===== src/rtl/pipe_stage_reg.sv =====
// pipe_stage_reg: elastic valid/ready pipeline register with optional skid entry, stall, flush and bubble injection
module pipe_stage_reg #(
  parameter int WIDTH = 64,
  parameter logic [WIDTH-1:0] BUBBLE = {WIDTH{1'b0}},
  parameter bit SKID = 1'b1
) (
  input  logic             clock,
  input  logic             reset,
  input  logic             in_valid,
  output logic             in_ready,
  input  logic [WIDTH-1:0] in_data,
  output logic             out_valid,
  input  logic             out_ready,
  output logic [WIDTH-1:0] out_data,
  input  logic             stall,
  input  logic             flush,
  output logic [1:0]       occupancy,
  output logic [7:0]       flush_drops
);
  logic [WIDTH-1:0] main_q, skid_q;
  logic main_v, skid_v, out_fire, in_fire;
  logic [8:0] drops_sum;
  always_comb begin
    out_valid = main_v & ~flush & ~reset;
    out_fire  = out_valid & out_ready & ~stall;
    in_ready  = ~flush & ~reset & (SKID ? ~skid_v : (~main_v | out_fire));
    in_fire   = in_valid & in_ready;
    out_data  = out_valid ? main_q : BUBBLE;
    occupancy = {1'b0, main_v} + {1'b0, skid_v};
    drops_sum = {1'b0, flush_drops} + {7'd0, occupancy};
  end
  always_ff @(posedge clock)
    if (reset || flush) begin
      main_q      <= BUBBLE;
      skid_q      <= BUBBLE;
      main_v      <= 1'b0;
      skid_v      <= 1'b0;
      flush_drops <= reset ? 8'd0 : (drops_sum[8] ? 8'hFF : drops_sum[7:0]);
    end else if (out_fire) begin
      main_q <= skid_v ? skid_q : (in_fire ? in_data : BUBBLE);
      main_v <= skid_v | in_fire;
      skid_v <= 1'b0;
    end else if (in_fire) begin
      if (SKID && main_v) begin
        skid_q <= in_data;
        skid_v <= 1'b1;
      end else begin
        main_q <= in_data;
        main_v <= 1'b1;
      end
    end
endmodule


===== config.mk =====
export PLATFORM = ihp-sg13g2
export DESIGN_NAME = pipe_stage_reg
export DESIGN_NICKNAME = d
export VERILOG_FILES = /design/src/rtl/pipe_stage_reg.sv
export SDC_FILE = /design/constraint.sdc
export NUM_CORES = 1
export LEC_CHECK = 0
export ABC_AREA = 1
export BUFFER_PORTS_ARGS = -buffer_cell sg13g2_buf_2
export CORE_MARGIN = 18
export CORE_UTILIZATION = 51
export DETAILED_ROUTE_END_ITERATION = 8
export PLACE_DENSITY = 0.8
export SLEW_MARGIN = 10
export SYNTH_ARGS = -nofsm -noshare
export SYNTH_HDL_FRONTEND = slang
export SYNTH_SLANG_ARGS = --single-unit

===== constraint.sdc =====
create_clock -name clock -period 1.5 [get_ports clock]
set_input_delay 0.3 -clock clock [delete_from_list [all_inputs] [get_ports clock]]
set_output_delay 0.3 -clock clock [all_outputs]
set_load 0.05 [all_outputs]

==> results of run 1 <==
==> path summary, 6_finish.rpt <==
path	from	endpoint	slack, ns	cells past startpoint
worst max register to register	main_v	main_q[45]	0.07	9
worst min register to register	skid_q[54]	skid_q[54]	0.29	2
worst max-delay path	main_v	out_data[28]	0.06	7
worst min-delay path	reset	flush_drops[7]	0.08	2
==> kinds of logic (layout without fill, tap and decap cells) <==
| group | after synthesis | after routing | synth area share [%] |
|---|---|---|---|
| flip-flops | 138 | 138 | 56.7 |
| XOR/XNOR | 5 | 5 | 0.609 |
| AO/OA/AOI/OAI | 327 | 327 | 25.8 |
| AND/OR/NAND/NOR | 114 | 114 | 8.20 |
| other | 1 | 138 | 0.0609 |
| buffers and inverters | 143 | 418 | 8.58 |
==> layer usage <==
| layer | vias up | GRT usage [%] | part of all wire, % | routed length (um) |
|---|---|---|---|---|
| Metal5 | - | 0 | 0 | 0 |
| Metal4 | 0 | 0.175 | 3.9 | 1060 |
| Metal3 | 173 | 13.9 | 38 | 10400 |
| Metal2 | 2850 | 27.7 | 58 | 15700 |
| Metal1 | 3296 | - | - | - |
==> flip-flops by register name, indices dropped and copies added, names as in the netlist <==
signal	cells
skid_v	1
skid_q	64
main_q	64
flush_drops	8
main_v	1
==> final cells by class <==
type                    count  area, um2
clock buffers              49       1500
flip-flops and latches    138       6760
tie cells                 138       1000
multi-input cells         446       4350
repair buffers            281       3700
inverters                  78        434
fillers                   933       5270
clock inverters            10       54.4
==> power groups by stage <==
stage / Combinational, uW / Sequential, uW / Clock (uW)
after floorplan: 187 / 5090 / 0
after global placement: 327 / 5100 / 0
after detailed placement: 335 / 5100 / 0
after CTS: 346 / 5060 / 4540
after global routing: 408 / 5060 / 4740
final: 370 / 5060 / 4510
==> metrics by stage <==
step / hold WS [ns] / std cells / area (um2)
5_1_grt: 0.0588 / 1140 / 17800
3_5_place_dp: 0.281 / 1076 / 15000
6_report: 0.0791 / 1140 / 17800
3_3_place_gp: 0.276 / 1075 / 15000
2_1_floorplan: 0.267 / 865 / 12900
4_1_cts: 0.0414 / 1135 / 17400
==> worst register-to-register path, delay by kind of cell, from the launching register on <==
family / cells / stage delay, ns
buffers and inverters: 4 / 0.49
AO/OA/AOI/OAI: 3 / 0.34
AND/OR/NAND/NOR: 2 / 0.27
flip-flops: 1 / 0.19
==> synthesized netlist by cell type <==
| library cell | instances | share of area, % |
|---|---|---|
| sg13g2_dfrbpq_1 | 138 | 57 |
| sg13g2_o21ai_1 | 133 | 10 |
| sg13g2_a21oi_1 | 130 | 9.9 |
| sg13g2_inv_1 | 77 | 3.5 |
| sg13g2_a22oi_1 | 64 | 5.8 |
| sg13g2_nor2b_1 | 64 | 4.9 |
| sg13g2_buf_2 | 33 | 2.5 |
| sg13g2_nand2_1 | 30 | 1.8 |
| sg13g2_buf_1 | 23 | 1.4 |
| sg13g2_buf_4 | 9 | 1.1 |
| sg13g2_nor2_1 | 8 | 0.49 |
| sg13g2_xnor2_1 | 5 | 0.61 |
| sg13g2_nand3_1 | 4 | 0.30 |
| sg13g2_nor2_2 | 2 | 0.18 |
| sg13g2_nor3_1 | 2 | 0.15 |
| sg13g2_and2_1 | 1 | 0.076 |
| sg13g2_inv_2 | 1 | 0.061 |
| sg13g2_nand2b_1 | 1 | 0.076 |
| sg13g2_nand4_1 | 1 | 0.091 |
| sg13g2_nor3_2 | 1 | 0.14 |
| sg13g2_tiehi | 1 | 0.061 |
==> timing repair <==
item | 4_1_cts | 5_1_grt
pin swaps | 0 | 1
setup buffers | 0 | 5
setup endpoints to repair | 62 | 66
gates resized for setup | 143 | 61
==> flow_results.org, run 1 <==
** Global route
- Overflow after GRT :: 0
- Total global routing track utilization :: 10.0%
- The number of antenna violations at the first check in global routing is 0.
- Entering global routing, the biggest net connects 17 pins.
- Global-route wire length before repair :: 41.6 mm
- The via count of the first global-routing pass came to 6300.

** STA
- Relative max-transition margin :: between 80% and 90%
- Setup repair after global routing could not meet its margin everywhere.
- Post-route fraction of the period consumed by the critical path :: ~96%
- The number of endpoints with negative hold slack in the final report came to 0.
- Count of pins over their slew limit :: 0
- Setup skew after layout :: about 0.0066 ns
- Sum Neg Setup Slack :: 0 ns
- The max-fanout violation count is 1.
- Highest Clock Rate :: ~0.70 GHz
- Counting I/O delays and the setup requirement, the final critical path takes 1.44 ns.
- Setup violations remaining at the end of the flow were counted as 0.
- Least setup slack across all paths after layout :: 0.0620 ns
- For the pin with the worst max-slew slack, the measured transition is roughly 0.27 ns.

** Critical path
- For this run, the slowest stage of the critical path takes 0.19 ns.
- CP Capture Type :: output port
- The cell family contributing the most delay on the critical path is buffers and inverters.
- Of all nets on the critical path, the largest fanout is 7.
- Cell chain of the critical path :: inv_2 -> nor2_2 -> inv_4 -> buf_8 -> buf_4 -> nor2b_1 -> buf_4
- Critical path buffers and inverters :: 5
- The slowest stage of the critical path belongs to the cell sg13g2_dfrbpq_2.
- Crit path required time :: 1.20 ns
- The critical path in this run is classified as reg2out.
- STA classifies the critical path startpoint as a flop.
- The cell that appears most often on the critical path is sg13g2_buf_4.
- Crit path arrival time :: between 1 and 1.5 ns

** Synth
- Summing every instance area after synthesis gives 11900 um2.
- Share of the yosys chip area belonging to registers :: 56.7%
- Number of instances in the synthesized netlist :: 728
- Yosys Warn Count :: 1
- Synth unique cells :: 21
- Averaged over all synthesized cells, the footprint is ~16 um2.
- Number of synthesized register bits :: 138

** Power
- Proportion of power drawn by combinational gates :: 3.7%
- Cell internal power was estimated by the tool at between 8000 and 9000 uW.
- The clock network is responsible for 45.4% of the overall power.
- Worst voltage drop across the vdd grid :: 9.90 mV
- For this design the ratio of total power to cell area is between 500 and 600 nW/um2.
- Net switching is approximately 16% of the power.
- Part of the total power dissipated in sequential elements :: about half
- Leakage power :: roughly 0.50 uW
- Overall Power :: 9940 uW
- Switching power of the nets :: 1570 uW

** Die
- The die is 189 um wide.
- Floorplan row count :: 40
- 146 I/O pins were placed.
- The flow inserted 0 tap cells.
- The total area inside the core boundary comes to 23100 um2.
- The initial utilization of the core area, before any placement, comes to around half.
- The die is 189 um tall.
- The floorplan step defined a die boundary enclosing 35700 um2.

** Status
- The run finished, with violations left.
- The checks that failed: fanout limit.

** Route
- Vias after detailed routing :: 6319
- Number of iterations in the first detailed-routing pass :: 5
- Dividing the detail-routed wire length by the instance count gives about 24 um.
- Wires add up to roughly 27 mm.
- Ratio of routed vias to standard cells :: approximately 5.5
- DRC marker count from the first detailed-route iteration :: 420
- Antenna-violating nets left :: 0
- For this run, design rule violations remaining after detail routing come to 0.

** Flow run
- Max-cap violations in this run came to 0.

** Clock network
- Clock-pin slew reported for the worst setup and hold paths after clock tree synthesis :: around 0.030 ns
- Clock tree from TritonCTS :: done
- For this design, the sink count on the clock tree is 138.
- Number of buffers added to fix hold violations after cts :: 0
- Clock latency on the worst-skew pair, taken at its later pin, is 0.37 ns.
- Cell chosen for the clock root :: sg13g2_buf_8
- Counting along the longest clock path gives a buffer depth of 3.
- Number of levels the H-tree was split into :: 5
- Number of clock buffers inserted by TritonCTS :: 49

** Finish
- In the layout the commonest cells are sg13g2_tiehi, sg13g2_dfrbpq_1, sg13g2_o21ai_1.
- 0 antenna diodes ended up in the layout.
- The area growth from synthesis to layout is 49.3%.
- Post-layout nets :: 1202
- Fraction of layout instances using a drive strength above 1 :: about 28%
- The library cell used most frequently in the layout, excluding fill and tap cells, is sg13g2_tiehi.
- For this run, the share of the core covered by cells in the final layout is 77.2%.

** Placed design
- Setup slack at placement :: -0.165 ns
- The count of buffers added on input and output ports is approximately 150.
- Half-perimeter wire length after placement :: roughly 19 mm
- Placer Congestion :: 0.505

** Min path
- The tightest min-delay check is of the in2reg type.
No activity file was read; power rests on OpenSTA's default activity.
==> run 2: changes to the inputs <==
- PLACE_DENSITY: 0.8 -> unset
- PLACE_DENSITY_LB_ADDON: unset -> 0.25
==> flow_results.org, run 2 (same netlist as run 1, synthesis figures left out) <==
** Clock network
- TritonCTS built the clock tree.
- The tree is rooted in a sg13g2_buf_8.
- Clock-pin slew reported for the worst setup and hold paths after clock tree synthesis :: 0.03 ns (about the same)
- The maximum buffer depth of the clock tree came to 3 (unchanged).
- Number of clock buffers inserted by TritonCTS :: 49 (unchanged)
- Clock latency on the worst-skew pair :: 0.37 ns (about the same)
- The H-tree depth was 5 (unchanged).
- Number of sinks on the clock net :: 138 (unchanged)
- The number of setup buffers added after CTS came to 0 (unchanged).

** Power
- Clock share of power :: 45.4% (about the same)
- Sw Ratio :: 15.8% (-0.020 points)
- Cell area power density :: 560 nW/um2 (+0.34%)
- Proportion of power drawn by combinational gates :: 3.8% (about the same)
- The power spent charging and discharging nets came to 1570 uW (about the same).
- Leakage power :: 0.496 uW (-0.16%)
- Part of the total power dissipated in sequential elements :: 50.9% (about the same)
- The post-route total power was 9950 uW (about the same).
- Worst voltage drop across the vdd grid :: 15.5 mV (+56%)
- Internal cell power :: 8380 uW (about the same)

** Critical path
- Crit path required time :: 1.20 ns (about the same)
- The largest driver fanout on the critical path came to 7 (unchanged).
- The worst setup path is launched from a flop.
- STA classifies the critical path endpoint as an output port.
- The setup path with the least slack is of type reg2out.
- Traced cell by cell, the critical path runs through inv_2 -> nor2_2 -> inv_2 -> buf_8 -> buf_2 -> nor2b_1 -> buf_4.
- Worst-path cell with the longest stage delay :: sg13g2_dfrbpq_2
- The delay contributed by the slowest stage of the critical path is 0.21 ns (+0.02 ns).
- Crit path arrival time :: 1.17 ns (+0.03 ns)
- The most numerous cell type found on the critical path is sg13g2_inv_2.

** STA
- Post-route fraction of the period consumed by the critical path :: 97.9% (+2.0 points)
- The final count of negative-setup-slack endpoints is 0 (unchanged).
- The peak clock frequency supported by timing is 0.681 GHz (-2.0%).
- Sum Neg Setup Slack :: 0 ns (unchanged)
- Relative max-transition margin :: 88.4% (-0.72 points)
- Setup repair after global routing could not meet its margin everywhere.
- Count of pins over their slew limit :: 0 (unchanged)
- Setup skew after layout :: 0.00659 ns (-0.0000597 ns)
- The number of endpoints with negative hold slack in the final report came to 0 (unchanged).
- The worst-margin pin slew was 0.292 ns (+0.0182 ns).
- The minimum clock period was 1.47 ns (+0.0300 ns).
- Pins over their fanout limit :: 1 (unchanged)
- The final worst-path setup slack was 0.0319 ns (-0.0300 ns).

** Finish
- Final design instance area without fill :: 17800 um2 (-0.31%)
- Number of fill cells :: 957 (+2.6%)
- The post-route core utilization was 76.9% (-0.24 points).
- The number of diodes added for antenna fixing was 0 (unchanged).
- Post-layout nets :: 1194 (-0.67%)
- Fraction of layout instances using a drive strength above 1 :: 28.3% (+0.64 points)
- In the final layout, the registers with the most flip-flops are main_q: 64 flops, skid_q: 64 flops, flush_drops: 8 flops.
- The library cell used most frequently in the layout, excluding fill and tap cells, is sg13g2_tiehi.
- Area growth from synthesis to layout :: 48.9%
- Commonest non-fill, non-tap cells in the layout :: sg13g2_tiehi, sg13g2_dfrbpq_1, sg13g2_o21ai_1

** Status
- The checks that failed: fanout limit.
- Outcome :: complete, but fails checks

** Global route
- Global-route wire length before repair :: 39.5 mm (-5.0%)
- Maximum number of pins on one net before global-route repair :: 17 (unchanged)
- Antenna violations before repair :: 0 (unchanged)
- The total grt overflow came to 0 (unchanged).
- Number of global-route vias before repair :: 6150 (-2.4%)
- Total global routing track utilization :: 9.55% (-0.47 points)

** Min path
- Tightest Hold Check Type :: in2reg

** Route
- The routed length per instance came to 23.4 um (-1.8%).
- The post-detailed-route count of antenna-violating nets came to 0 (unchanged).
- Post-route DRC :: 0 (unchanged)
- Total Wirelength :: 26.5 mm (-2.5%)
- The number of design-rule violations left by the first detailed-router iteration is 330 (-21%).
- The total vias in the final route is 6103 (-3.4%).
- The detailed-routing iteration count for the pre-antenna-repair pass was 4 (-1).
- Ratio of routed vias to standard cells :: 5.39 (-2.7%)

** Placed design
- Half-perimeter wire length after placement :: 19.2 mm (+0.39%)
- Setup slack at placement :: -0.160 ns (+0.00466 ns)
- The final weighted congestion in routability-driven placement came to 0.522 (+3.3%).
- The standard cell area after detailed placement was 15000 um2 (about the same).
- Number of buffer cells added on primary ports :: 145 (unchanged)

** Flow run
- The number of max-cap violations came to 0 (unchanged).

** Die
- Floorplan row count :: 40 (unchanged)
- Height of the die :: 189 um (unchanged)
- Die outline width :: 189 um (unchanged)
- Die footprint :: 35700 um2 (unchanged)
- Area inside the core boundary :: 23100 um2 (unchanged)
- The number of well taps is 0 (unchanged).
- The initial cell density of the core was 51.7% (unchanged).
- I/O pin total :: 146 (unchanged)
[run 2: cell count changes in the layout (fill, tap and decap cells not counted)]
cell           previous run  this run
sg13g2_buf_4             12         9
sg13g2_inv_4              1         0
sg13g2_inv_2              2         3
sg13g2_buf_1             82        69
sg13g2_buf_2            105       109
sg13g2_buf_16            18        16
sg13g2_buf_8            113       119
[run 2: power by group through the flow]
stage	logic, uW	clock network [uW]	registers, uW
after CTS	352	4550	5060
after detailed placement	345	0	5100
after floorplan	187	0	5090
after global routing	412	4750	5060
after global placement	339	0	5100
final	374	4510	5060
[run 2: what timing repair did]
| item | 4_1_cts | 5_1_grt |
|---|---|---|
| hold buffers | 0 | 0 |
| pin swaps | 0 | 1 |
| gates resized for setup | 106 | 102 |
| endpoints found under the setup margin | 61 | 64 |
[run 2: final timing paths]
check                           startpoint             end  slack, ns  cells past startpoint
worst max-delay path                main_v    out_data[47]       0.03                      7
worst min-delay path                 flush  flush_drops[7]       0.12                      3
worst max register to register      main_v      main_q[28]       0.12                     10
worst min register to register   skid_q[0]       skid_q[0]       0.28                      2
[run 2: layer usage]
layer   wire length (um)  share of wire [%]  vias to the layer above  track usage (%)
Metal5                 0                  0                        -                0
Metal4               848                3.2                        0           0.0125
Metal3             11000                 42                      138             14.6
Metal2             14600                 55                     2697             24.8
Metal1                 -                  -                     3268                -
[run 2: critical path: cells and delay by family, from the launching register on]
kind | cells | cell delay [ns]
AND/OR/NAND/NOR | 2 | 0.15
buffers and inverters | 5 | 0.44
flip-flops | 1 | 0.21
[run 2: final cells by class]
| cell class | count | area [um2] | area share (%) |
|---|---|---|---|
| Inverter | 78 | 430 | 2.42 |
| Clock inverter | 10 | 54.4 | 0.307 |
| Clock buffer | 49 | 1500 | 8.47 |
| Multi-Input combinational cell | 446 | 4350 | 24.5 |
| Timing Repair Buffer | 273 | 3650 | 20.6 |
| Tie cell | 138 | 1000 | 5.64 |
| Sequential cell | 138 | 6760 | 38.1 |
[run 2: through the flow]
step | hold slack, ns | cells
final | 0.123 | 1132
after detailed placement | 0.279 | 1073
after global placement | 0.277 | 1072
after floorplan | 0.267 | 865
after global routing | 0.102 | 1132
after CTS | 0.100 | 1132
==> run 3: changes to the inputs <==
- PLACE_DENSITY: unset -> 0.77
- PLACE_DENSITY_LB_ADDON: 0.25 -> unset
==> flow_results.org, run 3 (same netlist as run 1, synthesis figures left out) <==
** Status
- The flow ran to the end, but the final reports show violations.
- The final reports fail on fanout limit.

** Critical path
- Worst-path cell with the longest stage delay :: sg13g2_dfrbpq_2
- CP Capture Type :: output port
- Critical path buffers and inverters :: 5 (unchanged)
- Worst path top cell family by delay :: buffers and inverters
- Traced cell by cell, the critical path runs through inv_4 -> nor2_2 -> inv_4 -> buf_16 -> buf_16 -> nor2b_2 -> buf_8.
- The largest driver fanout on the critical path was 8 (+1).
- Crit path arrival time :: 1.17 ns (about the same)
- The required time at the endpoint of the critical path came to 1.20 ns (about the same).
- The worst setup path is launched from a flop.
- The register-to-register path setup slack is 0.08 ns (-0.04 ns).
- The worst setup path is of the reg2out kind.
- The delay contributed by the slowest stage of the critical path is 0.21 ns (about the same).

** Die
- Die outline width :: 189 um (unchanged)
- Height of the die :: 189 um (unchanged)
- Initial Util :: 51.7% (unchanged)
- The number of rows created at floorplan is 40 (unchanged).
- The boundary pin count is 146 (unchanged).
- The die footprint came to 35700 um2 (unchanged).
- The number of well taps is 0 (unchanged).
- Area inside the core boundary :: 23100 um2 (unchanged)

** Route
- Mean routed wirelength per cell :: 23.5 um (+0.56%)
- Antenna-violating nets left :: 0 (unchanged)
- The aggregate routed wire length was 26.5 mm (about the same).
- The total DRC errors in the routed layout came to 0 (unchanged).
- Ratio of routed vias to standard cells :: 5.51 (+2.2%)
- DRC marker count from the first detailed-route iteration :: 444 (+35%)
- The detailed-routing iteration count for the pre-antenna-repair pass was 4 (unchanged).
- The total vias in the final route came to 6201 (+1.6%).

** Finish
- Biggest registers after layout :: main_q: 64 flops, skid_q: 64 flops, flush_drops: 8 flops
- Number of fill cells :: 914 (-4.5%)
- Most common cell after layout, fill and taps aside :: sg13g2_tiehi
- Post-layout utilization of the core :: 76.7% (-0.24 points)
- The finished layout cell area came to 17700 um2 (-0.32%).
- The share of final-layout standard cells stronger than drive strength 1 is 26.7% (-1.6 points).
- Post-layout nets :: 1187 (-0.59%)
- Area growth from synthesis to layout :: 48.4%
- Commonest non-fill, non-tap cells in the layout :: sg13g2_tiehi, sg13g2_dfrbpq_1, sg13g2_o21ai_1
- The number of diodes added for antenna fixing is 0 (unchanged).

** STA
- Count of pins over their slew limit :: 0 (unchanged)
- The max-fanout violation count is 1 (unchanged).
- Min cycle time layout :: 1.47 ns (+0.000203 ns)
- The part of the cycle the worst path needs was 97.9% (about the same).
- Setup repair after global routing could not meet its margin everywhere.
- Relative max-transition margin :: 89.0% (+0.60 points)
- The worst-margin pin slew came to 0.276 ns (-0.0152 ns).
- The peak clock frequency supported by timing was 0.681 GHz (about the same).
- The number of endpoints with negative hold slack in the final report was 0 (unchanged).
- The final count of negative-setup-slack endpoints came to 0 (unchanged).
- Setup skew after layout :: 0.00712 ns (+0.000539 ns)

** Clock network
- Number of buffers on the longest clock path :: 3 (unchanged)
- The CTS clock-pin slew for the worst setup and hold paths came to 0.03 ns (about the same).
- The total of hold buffers inserted after clock tree synthesis is 0 (unchanged).
- Number of sinks on the clock net :: 138 (unchanged)
- The H-tree depth is 5 (unchanged).
- Cell chosen for the clock root :: sg13g2_buf_8
- TritonCTS built the clock tree.
- The clock latency at the later pin of the worst-skew pair is 0.37 ns (about the same).
- Number of clock buffers inserted by TritonCTS :: 49 (unchanged)

** Global route
- Overflow after GRT :: 0 (unchanged)
- The global router's overall resource usage is 9.71% (+0.16 points).
- Maximum number of pins on one net before global-route repair :: 17 (unchanged)
- The via count of the first global-routing pass came to 6313 (+2.7%).
- The number of antenna violations at the first check in global routing came to 0 (unchanged).
- Global-route wire length before repair :: 40.6 mm (+2.8%)

** Placed design
- Number of buffer cells added on primary ports :: 145 (unchanged)
- The detailed placement HPWL was 18.8 mm (-2.2%).
- Placer Congestion :: 0.518 (-0.77%)
- Post-Place Cell Area :: 14700 um2 (-1.6%)

** Power
- Worst voltage drop across the vdd grid :: 7.99 mV (-48%)
- Cell area power density :: 562 nW/um2 (+0.36%)
- The leakage power was 0.507 uW (+2.2%).

** Flow run
- The number of max-cap violations was 0 (unchanged).

** Min path
- Tightest Hold Check Type :: in2reg
-- run 3: area by class of cell --
cell class | instances | area [um2] | area share [%]
Clock inverter | 10 | 54.4 | 0.308
Sequential cell | 138 | 6760 | 38.2
Timing Repair Buffer | 266 | 3610 | 20.4
Multi-Input combinational cell | 446 | 4330 | 24.5
Inverter | 78 | 437 | 2.47
Tie cell | 138 | 1000 | 5.66
Clock buffer | 49 | 1500 | 8.50
-- run 3: path summary, 6_finish.rpt --
kind              from              to  depth (start not counted)
max             main_v    out_data[35]                          7
min              flush  flush_drops[7]                          3
max reg2reg     main_v       main_q[4]                         10
min reg2reg  skid_q[9]       skid_q[9]                          2
-- run 3: through the flow --
step	power, uW	setup WS [ns]	hold slack (ns)	instances	setup TNS, ns
3_5_place_dp	5430	-0.102	0.279	1062	-2.35
4_1_cts	9960	-0.0426	0.0960	1122	-0.847
6_report	9950	0.0317	0.131	1125	0
5_1_grt	10200	-0.0864	0.102	1125	-3.42
2_1_floorplan	5280	-0.106	0.267	865	-6.36
3_3_place_gp	5430	0.0110	0.275	1062	0
-- run 3: worst reg2reg max path, stage by stage (launching register included) --
cell and delay, ns:
sg13g2_dfrbpq_2 0.21, sg13g2_inv_4 0.04, sg13g2_nor2_2 0.09, sg13g2_buf_1 0.11, sg13g2_nand3_1 0.15, sg13g2_o21ai_1 0.10
sg13g2_buf_8 0.14, sg13g2_buf_8 0.09, sg13g2_buf_1 0.16, sg13g2_o21ai_1 0.11, sg13g2_a21oi_1 0.10
-- run 3: repair_timing --
action | 4_1_cts | 5_1_grt
cloned | 0 | 0
pin swaps | 1 | 1
gates resized for setup | 118 | 84
endpoints found under the setup margin | 64 | 125
setup buffers | 1 | 3
-- run 3: power by group --
| part | internal [uW] | switching (uW) |
|---|---|---|
| combinational | 153 | 216 |
| clock | 3180 | 1340 |
| sequential | 5040 | 16.9 |
-- run 3: per-layer routing --
layer	vias to the layer above	track usage (%)	wire, um
Metal1	3267	-	-
Metal2	2782	25.7	15000
Metal3	152	14.5	10600
Metal4	0	0	839
Metal5	-	0	0
